[src/rtl/fetch_if.sv]
// fetch_if: redirect, I-memory and decode-side signals of the fetch/prefetch unit
interface fetch_if #(parameter int WIDTH = 16, parameter int DEPTH = 4);
   logic                    redirect_valid;
   logic [WIDTH-1:0]        redirect_pc;
   logic                    mem_read;
   logic [WIDTH-1:0]        mem_address;
   logic                    mem_resp;
   logic [WIDTH-1:0]        mem_rdata;
   logic                    id_valid;
   logic                    id_ready;
   logic [WIDTH-1:0]        id_instr;
   logic [WIDTH-1:0]        id_pc;
   logic [$clog2(DEPTH):0]  fifo_count;
   modport master (
      input  redirect_valid, redirect_pc, mem_resp, mem_rdata, id_ready,
      output mem_read, mem_address, id_valid, id_instr, id_pc, fifo_count
   );
   modport slave (
      output redirect_valid, redirect_pc, mem_resp, mem_rdata, id_ready,
      input  mem_read, mem_address, id_valid, id_instr, id_pc, fifo_count
   );
endinterface

[src/rtl/fetch_prefetch_unit.sv]
// fetch_prefetch_unit: LC-3b fetch front end, one outstanding I-read, DEPTH-entry prefetch FIFO.
// Optional same-cycle response bypass to decode when FETCH_BYPASS_EN is defined.
module fetch_prefetch_unit #(
   parameter int               WIDTH    = 16,
   parameter int               DEPTH    = 4,
   parameter logic [WIDTH-1:0] PC_RESET = '0,
   parameter int               PC_INC   = 2
) (
   input logic      clk,
   input logic      rst_n,
   fetch_if.master  bus
);
   localparam int PW = $clog2(DEPTH);
   localparam int CW = PW + 1;
   localparam logic [CW-1:0] FULL = CW'(DEPTH);
   typedef enum logic [1:0] {IDLE, BUSY, DISCARD} state_t;
   state_t           state;
   logic [WIDTH-1:0] fetch_pc, req_addr, next_addr;
   logic             rd_req;
   logic [WIDTH-1:0] instr_q [DEPTH];
   logic [WIDTH-1:0] pc_q    [DEPTH];
   logic [PW-1:0]    rd_ptr, wr_ptr;
   logic [CW-1:0]    count, post_cnt;
   logic             push, pop;
   assign next_addr = req_addr + WIDTH'(PC_INC);
   assign pop       = bus.id_ready && count != '0;
   assign post_cnt  = count + CW'(push) - CW'(pop);
`ifdef FETCH_BYPASS_EN
   logic byp;
   assign byp          = state == BUSY && bus.mem_resp && !bus.redirect_valid && count == '0;
   assign push         = state == BUSY && bus.mem_resp && !bus.redirect_valid && !(byp && bus.id_ready);
   assign bus.id_valid = byp || count != '0;
   assign bus.id_instr = byp ? bus.mem_rdata : instr_q[rd_ptr];
   assign bus.id_pc    = byp ? next_addr : pc_q[rd_ptr];
`else
   assign push         = state == BUSY && bus.mem_resp && !bus.redirect_valid;
   assign bus.id_valid = count != '0;
   assign bus.id_instr = instr_q[rd_ptr];
   assign bus.id_pc    = pc_q[rd_ptr];
`endif
   assign bus.mem_read    = rd_req;
   assign bus.mem_address = req_addr;
   assign bus.fifo_count  = count;
   always_ff @(posedge clk or negedge rst_n) begin
      if (!rst_n) begin
         state    <= IDLE;
         fetch_pc <= PC_RESET;
         req_addr <= '0;
         rd_req   <= 1'b0;
      end else begin
         case (state)
            IDLE:
               if (bus.redirect_valid) fetch_pc <= bus.redirect_pc;
               else if (count < FULL) begin
                  state    <= BUSY;
                  req_addr <= fetch_pc;
                  rd_req   <= 1'b1;
               end
            BUSY:
               if (bus.redirect_valid) begin
                  fetch_pc <= bus.redirect_pc;
                  state    <= bus.mem_resp ? IDLE : DISCARD;
                  rd_req   <= !bus.mem_resp;
               end else if (bus.mem_resp) begin
                  fetch_pc <= next_addr;
                  // chain straight into the next sequential read while room remains
                  if (post_cnt < FULL) req_addr <= next_addr;
                  else begin
                     state  <= IDLE;
                     rd_req <= 1'b0;
                  end
               end
            DISCARD: begin
               if (bus.redirect_valid) fetch_pc <= bus.redirect_pc;
               if (bus.mem_resp) begin
                  state  <= IDLE;
                  rd_req <= 1'b0;
               end
            end
            default: begin
               state  <= IDLE;
               rd_req <= 1'b0;
            end
         endcase
      end
   end
   always_ff @(posedge clk or negedge rst_n) begin
      if (!rst_n) begin
         rd_ptr <= '0;
         wr_ptr <= '0;
         count  <= '0;
         for (int i = 0; i < DEPTH; i++) begin
            instr_q[i] <= '0;
            pc_q[i]    <= '0;
         end
      end else if (bus.redirect_valid) begin
         rd_ptr <= '0;
         wr_ptr <= '0;
         count  <= '0;
      end else begin
         if (push) begin
            instr_q[wr_ptr] <= bus.mem_rdata;
            pc_q[wr_ptr]    <= next_addr;
            wr_ptr          <= wr_ptr + 1'b1;
         end
         if (pop) rd_ptr <= rd_ptr + 1'b1;
         count <= post_cnt;
      end
   end
endmodule

[src/flat_wrapper.sv]
// flat-port wrapper written by rule: the top's interface ports become plain ports
module fetch_prefetch_unit_flat 
#(
   parameter int               WIDTH    = 16,
   parameter int               DEPTH    = 4,
   parameter logic [WIDTH-1:0] PC_RESET = '0,
   parameter int               PC_INC   = 2
)
  (clk, rst_n, bus_redirect_valid, bus_redirect_pc, bus_mem_resp, bus_mem_rdata, bus_id_ready, bus_mem_read, bus_mem_address, bus_id_valid, bus_id_instr, bus_id_pc, bus_fifo_count);
  fetch_if #(.WIDTH(WIDTH), .DEPTH(DEPTH)) bus_i ();
  input logic clk;
  input logic rst_n;
  input wire logic [$bits(bus_i.redirect_valid)-1:0] bus_redirect_valid;
  input wire logic [$bits(bus_i.redirect_pc)-1:0] bus_redirect_pc;
  input wire logic [$bits(bus_i.mem_resp)-1:0] bus_mem_resp;
  input wire logic [$bits(bus_i.mem_rdata)-1:0] bus_mem_rdata;
  input wire logic [$bits(bus_i.id_ready)-1:0] bus_id_ready;
  output wire logic [$bits(bus_i.mem_read)-1:0] bus_mem_read;
  output wire logic [$bits(bus_i.mem_address)-1:0] bus_mem_address;
  output wire logic [$bits(bus_i.id_valid)-1:0] bus_id_valid;
  output wire logic [$bits(bus_i.id_instr)-1:0] bus_id_instr;
  output wire logic [$bits(bus_i.id_pc)-1:0] bus_id_pc;
  output wire logic [$bits(bus_i.fifo_count)-1:0] bus_fifo_count;
  assign bus_i.redirect_valid = bus_redirect_valid;
  assign bus_i.redirect_pc = bus_redirect_pc;
  assign bus_i.mem_resp = bus_mem_resp;
  assign bus_i.mem_rdata = bus_mem_rdata;
  assign bus_i.id_ready = bus_id_ready;
  assign bus_mem_read = bus_i.mem_read;
  assign bus_mem_address = bus_i.mem_address;
  assign bus_id_valid = bus_i.id_valid;
  assign bus_id_instr = bus_i.id_instr;
  assign bus_id_pc = bus_i.id_pc;
  assign bus_fifo_count = bus_i.fifo_count;
  fetch_prefetch_unit #(.WIDTH(WIDTH), .DEPTH(DEPTH), .PC_RESET(PC_RESET), .PC_INC(PC_INC)) u_core (.clk(clk), .rst_n(rst_n), .bus(bus_i));
endmodule
[config.mk]
export PLATFORM = ihp-sg13g2
export DESIGN_NAME = fetch_prefetch_unit_flat
export DESIGN_NICKNAME = d
export VERILOG_FILES = /design/src/rtl/fetch_if.sv /design/src/rtl/fetch_prefetch_unit.sv /design/src/flat_wrapper.sv
export SDC_FILE = /design/constraint.sdc
export NUM_CORES = 1
export LEC_CHECK = 0
export ABC_AREA = 1
export BUFFER_PORTS_ARGS = -buffer_cell sg13g2_buf_2
export CAP_MARGIN = 40
export CORE_ASPECT_RATIO = 0.7
export CORE_UTILIZATION = 49
export CTS_CLUSTER_DIAMETER = 150
export DETAILED_ROUTE_END_ITERATION = 10
export GPL_ROUTABILITY_DRIVEN = 0
export PLACE_DENSITY = 0.77
export SKIP_LAST_GASP = 1
export SLEW_MARGIN = 5
export SYNTH_ARGS = -nofsm -noshare
export SYNTH_HDL_FRONTEND = slang
export SYNTH_SLANG_ARGS = --single-unit
[constraint.sdc]
create_clock -name clk -period 1.95 [get_ports clk]
set_input_delay 0.39 -clock clk [delete_from_list [all_inputs] [get_ports clk]]
set_output_delay 0.39 -clock clk [all_outputs]
set_load 0.005 [all_outputs]
==> Flow_metrics.wiki, run 1 <==
{| class="wikitable"
! Metric !! Value
|-
| Outcome || finished with violations
|-
| Violated checks || fanout limit
|-
| Worst setup slack before clock tree synthesis || ~130 ps
|-
| Period minus WS final || 1790 ps
|-
| Final global-route overflow total || 0
|-
| Router iterations before antenna repair || 4
|-
| Setup TNS Final || 0 ps
|-
| Number of nets in the layout || 1135
|-
| Slew HR || 85.6%
|-
| Pleak || 828 nW
|-
| Crit Reg-Reg Endpoint || u_core.pc_q[47]
|-
| Post-synth top flop || sg13g2_dfrbpq_1
|-
| Starting density of the core || ~50%
|-
| Cell type with the largest total area after synthesis || sg13g2_dfrbpq_1
|-
| Std-Cell Core Area || roughly 0.029 mm^2
|-
| Width of the die || 240 um
|-
| CTS tree || built
|-
| Per-cell routed wire length || 25.8 um
|-
| Startpoint class of the critical path || flip-flop
|-
| Number of global-route vias before repair || 7068
|-
| Internal Power || 10.0 mW
|-
| Top cells by area, synth || sg13g2_dfrbpq_1 58%, sg13g2_a21oi_1 13%, sg13g2_nor2_1 7.1%, sg13g2_nand2_1 5.6%, sg13g2_buf_1 3.1%
|-
| Summed instance area of the synthesized netlist || roughly 0.014 mm^2
|-
| Well-Tap Cells || 0
|-
| Synth top area share || approximately 58%
|-
| Sequential fraction of design power || 50.3%
|-
| Slew of the pin with the lowest slew margin || 361 ps
|-
| Logic depth of the worst register-to-register path || 9
|-
| # diodes || 0
|-
| Clk buf depth || 3
|-
| # rows || 37
|-
| Worst Setup SP || u_core.rd_ptr[0]
|-
| Clk pwr share || 26.9%
|-
| Biggest fanout along the worst timing path || 8
|-
| Distinct cell type count after synthesis || 25
|-
| Number of remaining DRC errors || 0
|-
| Number of H-tree levels || 5
|-
| Required time of the critical path || 1560 ps
|-
| GRT Resource Usage Total || 8.95%
|-
| Number of hold violations in the final report || 0
|-
| Synthesized instance count || 892
|-
| Hold Path Stages || 2
|-
| Ratio of total power to cell area || just under 800 mW/mm^2
|-
| Peak per-stage delay on the critical path || 240 ps
|-
| Final Slew Violations || 0
|-
| Clock Skews || 8.29 ps
|-
| Clk pin slew, worst setup/hold paths || 30 ps
|-
| Post-route insts no fill || 1106
|-
| Number of fill cells || 1457
|-
| Share of total power in combinational logic || a little under a quarter
|-
| Via count of the routed design || 6687
|-
| Wire length of the first global-routing pass || 45.5 mm
|-
| Sequential share of the synthesized area || 57.6%
|-
| Number of violations of the max-capacitance limit || 0
|-
| Ports placed on the boundary || 90
|-
| Initial antenna violation count || 0
|-
| Arrival @ worst endpoint || ~1400 ps
|-
| IR Drop Worst-Case VDD || roughly 8.5 mV
|-
| RSZ-0062 raised after global routing || false
|-
| Hold endpoint || u_core.bus.fifo_count[2]
|-
| Placed wire-length estimate || 21.6 mm
|-
| Final setup violating endpoints || 0
|-
| Number of max-fanout violations in the final report || 1
|-
| Clock Root Buffer || sg13g2_buf_8
|-
| Cts bufs inserted || between 40 and 50
|-
| Layout overhead on the synthesized area || 20.2%
|-
| Number of warnings printed during yosys synthesis || 1
|-
| Routed Wire Length || roughly 28 mm
|-
| Max Clock Freq || between 0.5 and 0.6 GHz
|-
| Fraction of layout cells with a size suffix above 1 || 15.4%
|-
| Cell type group with the largest total delay on the critical path || buffers and inverters
|-
| Clock latency on the worst-skew pair || 370 ps
|-
| Flops & latches, synth || 170
|-
| Initial detailed-routing violation count || 253
|-
| Die footprint || between 0.04 and 0.05 mm^2
|-
| Post-layout worst setup margin || roughly 160 ps
|-
| Post-synth net total || 929
|-
| Startpoint of the worst-slack reg-to-reg timing path || u_core.bus.mem_address[2]
|-
| Startpoint of the most critical hold path || bus_redirect_valid
|-
| Sw Pwr || 3.37 mW
|-
| Sinks on the clock net || 170
|-
| Final total power || 13.4 mW
|-
| Kind of end point of the critical path || primary output
|-
| Switching part of the total || around 25%
|-
| Detail Route Antenna Nets || 0
|-
| Average via count per standard cell || around 6.0
|-
| Number of buffer and inverter instances along the worst setup path || 4
|-
| Hold Path Class || in -> reg
|-
| Die outline height || 179 um
|-
| Avg Inst Size Synth || roughly 16 um^2
|-
| Worst-path cell chain || inv_1, buf_1, buf_1, nand2_1, a22oi_1, buf_2
|-
| Internal reg-to-reg setup slack || 200 ps
|-
| Share of the core filled with cells || around 60%
|-
| Placed cell count || 1046
|-
| Most frequent cell on the critical path || sg13g2_buf_1
|-
| Startpoint-to-endpoint class of the critical path || reg -> out
|-
| Final period utilization || 91.9%
|-
| Slowest cell on the critical path || sg13g2_dfrbpq_1
|-
| Maximum number of pins on one net before global-route repair || 17
|-
| Count of port buffers added during placement || 89
|}
## sequential cells by signal (all words and copies together) (netlist names), 2 cells and up
name	cells
u_core.wr_ptr	2
u_core.pc_q	64
u_core.bus.mem_address	16
u_core.rd_ptr	2
u_core.bus.fifo_count	3
u_core.state	2
u_core.fetch_pc	16
u_core.instr_q	64
## layer usage
| metal | vias up | wire (um) | global-route usage [%] |
|---|---|---|---|
| Metal1 | 3543 | - | - |
| Metal2 | 3070 | 14700 | 21.4 |
| Metal3 | 74 | 13400 | 15.1 |
| Metal4 | 0 | 379 | 0 |
| Metal5 | - | 0 | 0 |
## what timing repair did
action / in CTS / in global routing
pin swaps: 0 / 1
hold buffers: 0 / 0
gates resized for setup: 1 / 9
setup buffers: 0 / 1
cloned: 0 / 0
endpoints found under the hold margin: 0 / 0
endpoints found under the setup margin: 1 / 20
## metrics by stage
stage	area, um^2	hold slack [ps]
final	17400	183
after global routing	17400	161
after CTS	17400	166
after detailed placement	15800	285
after global placement	15800	274
after floorplan	14500	271
## layout make-up
type / instances / area, um^2 / area share, %
clock buffer: 49 / 1500 / 8.65
inverter: 54 / 296 / 1.70
clock inverter: 10 / 54.4 / 0.313
timing repair buffer: 220 / 1850 / 10.6
multi-input combinational: 603 / 5350 / 30.8
sequential: 170 / 8330 / 47.9
## power by group through the flow
stage	Combinational, mW	Clock [mW]	Sequential, mW
finish	3.04	3.60	6.73
global route	3.46	3.77	6.82
CTS	3.06	3.62	6.73
detailed placement	3.03	0	6.76
global placement	2.96	0	6.74
floorplan	1.80	0	6.63
## worst max-delay path by stage
| stage | end | slack, ps | depth (start not counted) |
|---|---|---|---|
| after floorplan | u_core.fetch_pc[14] | 340 | 11 |
| after global placement | u_core.bus.mem_address[4] | 160 | 14 |
| after detailed placement | u_core.bus.mem_address[3] | 130 | 14 |
| after CTS | bus_id_pc[5] | 40 | 6 |
| after global routing | bus_id_pc[15] | 20 | 6 |
| final | bus_id_pc[10] | 160 | 6 |
## layout by cell type, fill, tap and decap left out, types with 7 or more instances in the layout
master	instances
sg13g2_a21oi_1	210
sg13g2_nor2b_1	7
sg13g2_a22oi_1	37
sg13g2_inv_1	63
sg13g2_buf_1	107
sg13g2_nor2_1	141
sg13g2_a21o_1	9
sg13g2_nand3_1	10
sg13g2_buf_2	109
sg13g2_o21ai_1	34
sg13g2_buf_8	36
sg13g2_dfrbpq_1	169
sg13g2_nand2_1	111
sg13g2_buf_16	16
sg13g2_mux2_1	16
## synth_stat cells (3+ instances only)
cell and number:
sg13g2_a21oi_1 210, sg13g2_dfrbpq_1 170, sg13g2_nor2_1 142, sg13g2_nand2_1 112, sg13g2_buf_1 62, sg13g2_inv_1 53, sg13g2_a22oi_1 37, sg13g2_o21ai_1 34
sg13g2_mux2_1 16, sg13g2_nand3_1 10, sg13g2_a21o_1 9, sg13g2_nor2b_1 7, sg13g2_xnor2_1 6, sg13g2_nand2b_1 5, sg13g2_nor3_1 3, sg13g2_nor3_2 3
sg13g2_xor2_1 3
## cells by family after synthesis
logic type      Yosys count  share of synthesized area, %
flops                   170                          57.6
compound gates          290                          18.9
mux                      16                          2.01
xor+xnor                  9                         0.904
simple gates            288                          15.1
buf+inv                 119                          5.45
Power figures use the tool's default switching activity.
==> run 2, diff against run 1 <==
--- a/config.mk
+++ b/config.mk
@@ -9,6 +9,7 @@
 export BUFFER_PORTS_ARGS = -buffer_cell sg13g2_buf_2
 export CAP_MARGIN = 40
 export CORE_ASPECT_RATIO = 0.7
+export CORE_MARGIN = 22
 export CORE_UTILIZATION = 49
 export CTS_CLUSTER_DIAMETER = 150
 export DETAILED_ROUTE_END_ITERATION = 10
==> run 2 against run 1 <==
The run still ends with fanout limit unresolved. Clock skew is 0.70 ps lower. Critical path depth did not move. Combinational power increased by 2%. Clock power about the same. Power is 0.28% higher. First-iteration DRC count increased by 7.9%. Critical path type unchanged. Largest cell class unchanged. Sequential share of layout area down 0.30 points. Largest power group unchanged. Core utilization rose by 0.37 points.
==> Flow_metrics.wiki, run 2 (synthesized netlist as in run 1, its figures left out) <==
{| class="wikitable"
! Metric !! Value
|-
| Fin Hold WS || 185 ps (+2.88 ps)
|-
| Violated checks || fanout limit
|-
| Count of port buffers added during placement || 89 (unchanged)
|-
| Post-route Metal2 wirelength || 14.9 mm (+1.0%)
|-
| Required time of the critical path || 1560 ps (about the same)
|-
| Via count of the routed design || 6767 (+1.2%)
|-
| Number of H-tree levels || 5 (unchanged)
|-
| Clk pin slew, worst setup/hold paths || 30 ps (about the same)
|-
| Cts bufs inserted || 49 (unchanged)
|-
| Die footprint || 0.0468 mm^2 (+9.0%)
|-
| Well-Tap Cells || 0 (unchanged)
|-
| Number of buffer and inverter instances along the worst setup path || 4 (unchanged)
|-
| Placed cell count || 1053 (+0.67%)
|-
| # rows || 37 (unchanged)
|-
| Cell type group with the largest total delay on the critical path || buffers and inverters
|-
| Metal4 routed WL || 440 um (+16%)
|-
| Sinks on the clock net || 170 (unchanged)
|-
| Number of remaining DRC errors || 0 (unchanged)
|-
| Number of nets in the layout || 1142 (+0.62%)
|-
| Clk buf depth || 3 (unchanged)
|-
| Number of hold violations in the final report || 0 (unchanged)
|-
| IR Drop Worst-Case VDD || 9.56 mV (+13%)
|-
| Clock Root Buffer || sg13g2_buf_8
|-
| Hold buffer count at cts || 0 (unchanged)
|-
| Startpoint class of the critical path || flip-flop
|-
| Final setup violating endpoints || 0 (unchanged)
|-
| Detail Route Antenna Nets || 0 (unchanged)
|-
| Clock Skews || 7.59 ps (-0.698 ps)
|-
| Layout overhead on the synthesized area || 21.0%
|-
| Slew of the pin with the lowest slew margin || 322 ps (-38.4 ps)
|-
| Most frequent standard cell in the layout excluding fill and tap cells || sg13g2_a21oi_1
|-
| Worst-path cell chain || inv_2, buf_1, buf_1, a21oi_1, a22oi_1, buf_2
|-
| Router iterations before antenna repair || 4 (unchanged)
|-
| Per-cell routed wire length || 25.9 um (+0.38%)
|-
| Max Clock Freq || 0.554 GHz (-0.80%)
|-
| Number of global-route vias before repair || 7127 (+0.83%)
|-
| Average via count per standard cell || 6.08 (+0.56%)
|-
| Arrival @ worst endpoint || 1420 ps (+20 ps)
|-
| # diodes || 0 (unchanged)
|-
| Clock latency on the worst-skew pair || 370 ps (about the same)
|-
| Placed wire-length estimate || 21.8 mm (+1.2%)
|-
| Period minus WS final || 1810 ps (+14.4 ps)
|-
| Post-layout worst setup margin || 144 ps (-14.4 ps)
|-
| Startpoint-to-endpoint class of the critical path || reg -> out
|-
| Number of max-fanout violations in the final report || 1 (unchanged)
|-
| Setup TNS Final || 0 ps (unchanged)
|-
| Slowest cell on the critical path || sg13g2_dfrbpq_1
|-
| Pleak || 812 nW (-1.9%)
|-
| Starting density of the core || 50.4% (unchanged)
|-
| Initial detailed-routing violation count || 273 (+7.9%)
|-
| Wire length of the first global-routing pass || 46.2 mm (+1.6%)
|-
| CTS tree || built
|-
| Ratio of total power to cell area || 767 mW/mm^2 (-0.34%)
|-
| Final global-route overflow total || 0 (unchanged)
|-
| Maximum number of pins on one net before global-route repair || 17 (unchanged)
|-
| Width of the die || 249 um (+3.7%)
|-
| Final Slew Violations || 0 (unchanged)
|-
| Initial antenna violation count || 0 (unchanged)
|-
| Routed Wire Length || 28.8 mm (+1.0%)
|-
| RSZ-0062 raised after global routing || true
|-
| Outcome || finished with violations
|-
| Slew HR || 87.2% (+1.5 points)
|-
| Worst setup slack before clock tree synthesis || 154 ps (+24.8 ps)
|-
| Peak per-stage delay on the critical path || 250 ps (about the same)
|-
| Post-route insts no fill || 1113 (+0.63%)
|-
| Final period utilization || 92.6% (+0.74 points)
|-
| Die outline height || 188 um (+5.0%)
|-
| Length of routed Metal3 wiring || 13.5 mm (+0.57%)
|-
| Number of violations of the max-capacitance limit || 0 (unchanged)
|-
| Hold Path Class || in -> reg
|-
| Kind of end point of the critical path || primary output
|-
| Leading cell types in the layout, fill and taps excluded || 210 x sg13g2_a21oi_1, 170 x sg13g2_dfrbpq_1, 141 x sg13g2_nor2_1
|-
| Most frequent cell on the critical path || sg13g2_buf_1
|-
| Biggest fanout along the worst timing path || 7 (-1)
|-
| Ports placed on the boundary || 90 (unchanged)
|-
| Fraction of layout cells with a size suffix above 1 || 15.8% (+0.44 points)
|-
| GRT Resource Usage Total || 8.24% (-0.71 points)
|-
| Largest registers || u_core.instr_q (64), u_core.pc_q (64)
|-
| Top layer in use || Metal4
|-
| Std-Cell Core Area || 0.0287 mm^2 (unchanged)
|}
[run 2: changes by cell type in the layout (fill, tap and decap cells not counted), sizes merged]
cell	delta
buf	+7
[run 2: path summary, 6_finish.rpt]
kind                                                 end  slack, ps  cells past startpoint                 startpoint
worst min-delay path            u_core.bus.fifo_count[2]        190                      2         bus_redirect_valid
worst max register to register           u_core.pc_q[14]        150                      9  u_core.bus.mem_address[2]
min in group asynchronous             u_core.instr_q[21]        270                      1                      rst_n
worst min register to register       u_core.bus.mem_read        290                      2        u_core.bus.mem_read
worst max-delay path                        bus_id_pc[9]        140                      6           u_core.rd_ptr[1]
max in group asynchronous                u_core.pc_q[59]       1050                      4                      rst_n
[run 2: power by group]
group	internal [mW]	switching (mW)	total, mW
clock network	2.45	1.13	3.57
registers	6.29	0.436	6.73
logic	1.29	1.81	3.10
total	10.0	3.37	13.4
[run 2: repair_timing]
action                                  CTS  global route
gates resized for setup                   1             7
setup buffers                             0             1
endpoints found under the setup margin    1            50
[run 2: routing by layer]
metal	up-vias	GRT usage, %
Metal1	3569	-
Metal2	3109	19.2
Metal3	89	14.2
Metal4	0	0
Metal5	-	0
[run 2: layout make-up]
type,instances,area [um^2]
Inverter,54,299
Clock inverter,10,54.4
Fill cell,1474,11200
Clock buffer,49,1500
Timing Repair Buffer,227,1950
Multi-Input combinational cell,603,5350
Sequential cell,170,8330
[run 2: worst register-to-register path, stage delays in order (launching register included)]
cell and delay [ps]:
sg13g2_dfrbpq_1 230, sg13g2_nand2_2 90, sg13g2_nor3_2 100, sg13g2_nand4_1 200, sg13g2_nor3_2 230, sg13g2_nand3_1 220, sg13g2_nor3_2 160, sg13g2_xnor2_1 200
sg13g2_buf_1 160, sg13g2_a21oi_1 80
[run 2: stage by stage]
stage	power [mW]	instance area [um^2]	util (%)
global route	14.1	17500	61.0
detailed placement	9.83	15900	55.4
CTS	13.4	17400	60.9
floorplan	8.43	14500	-
finish	13.4	17500	61.0
global placement	9.73	15900	55.4
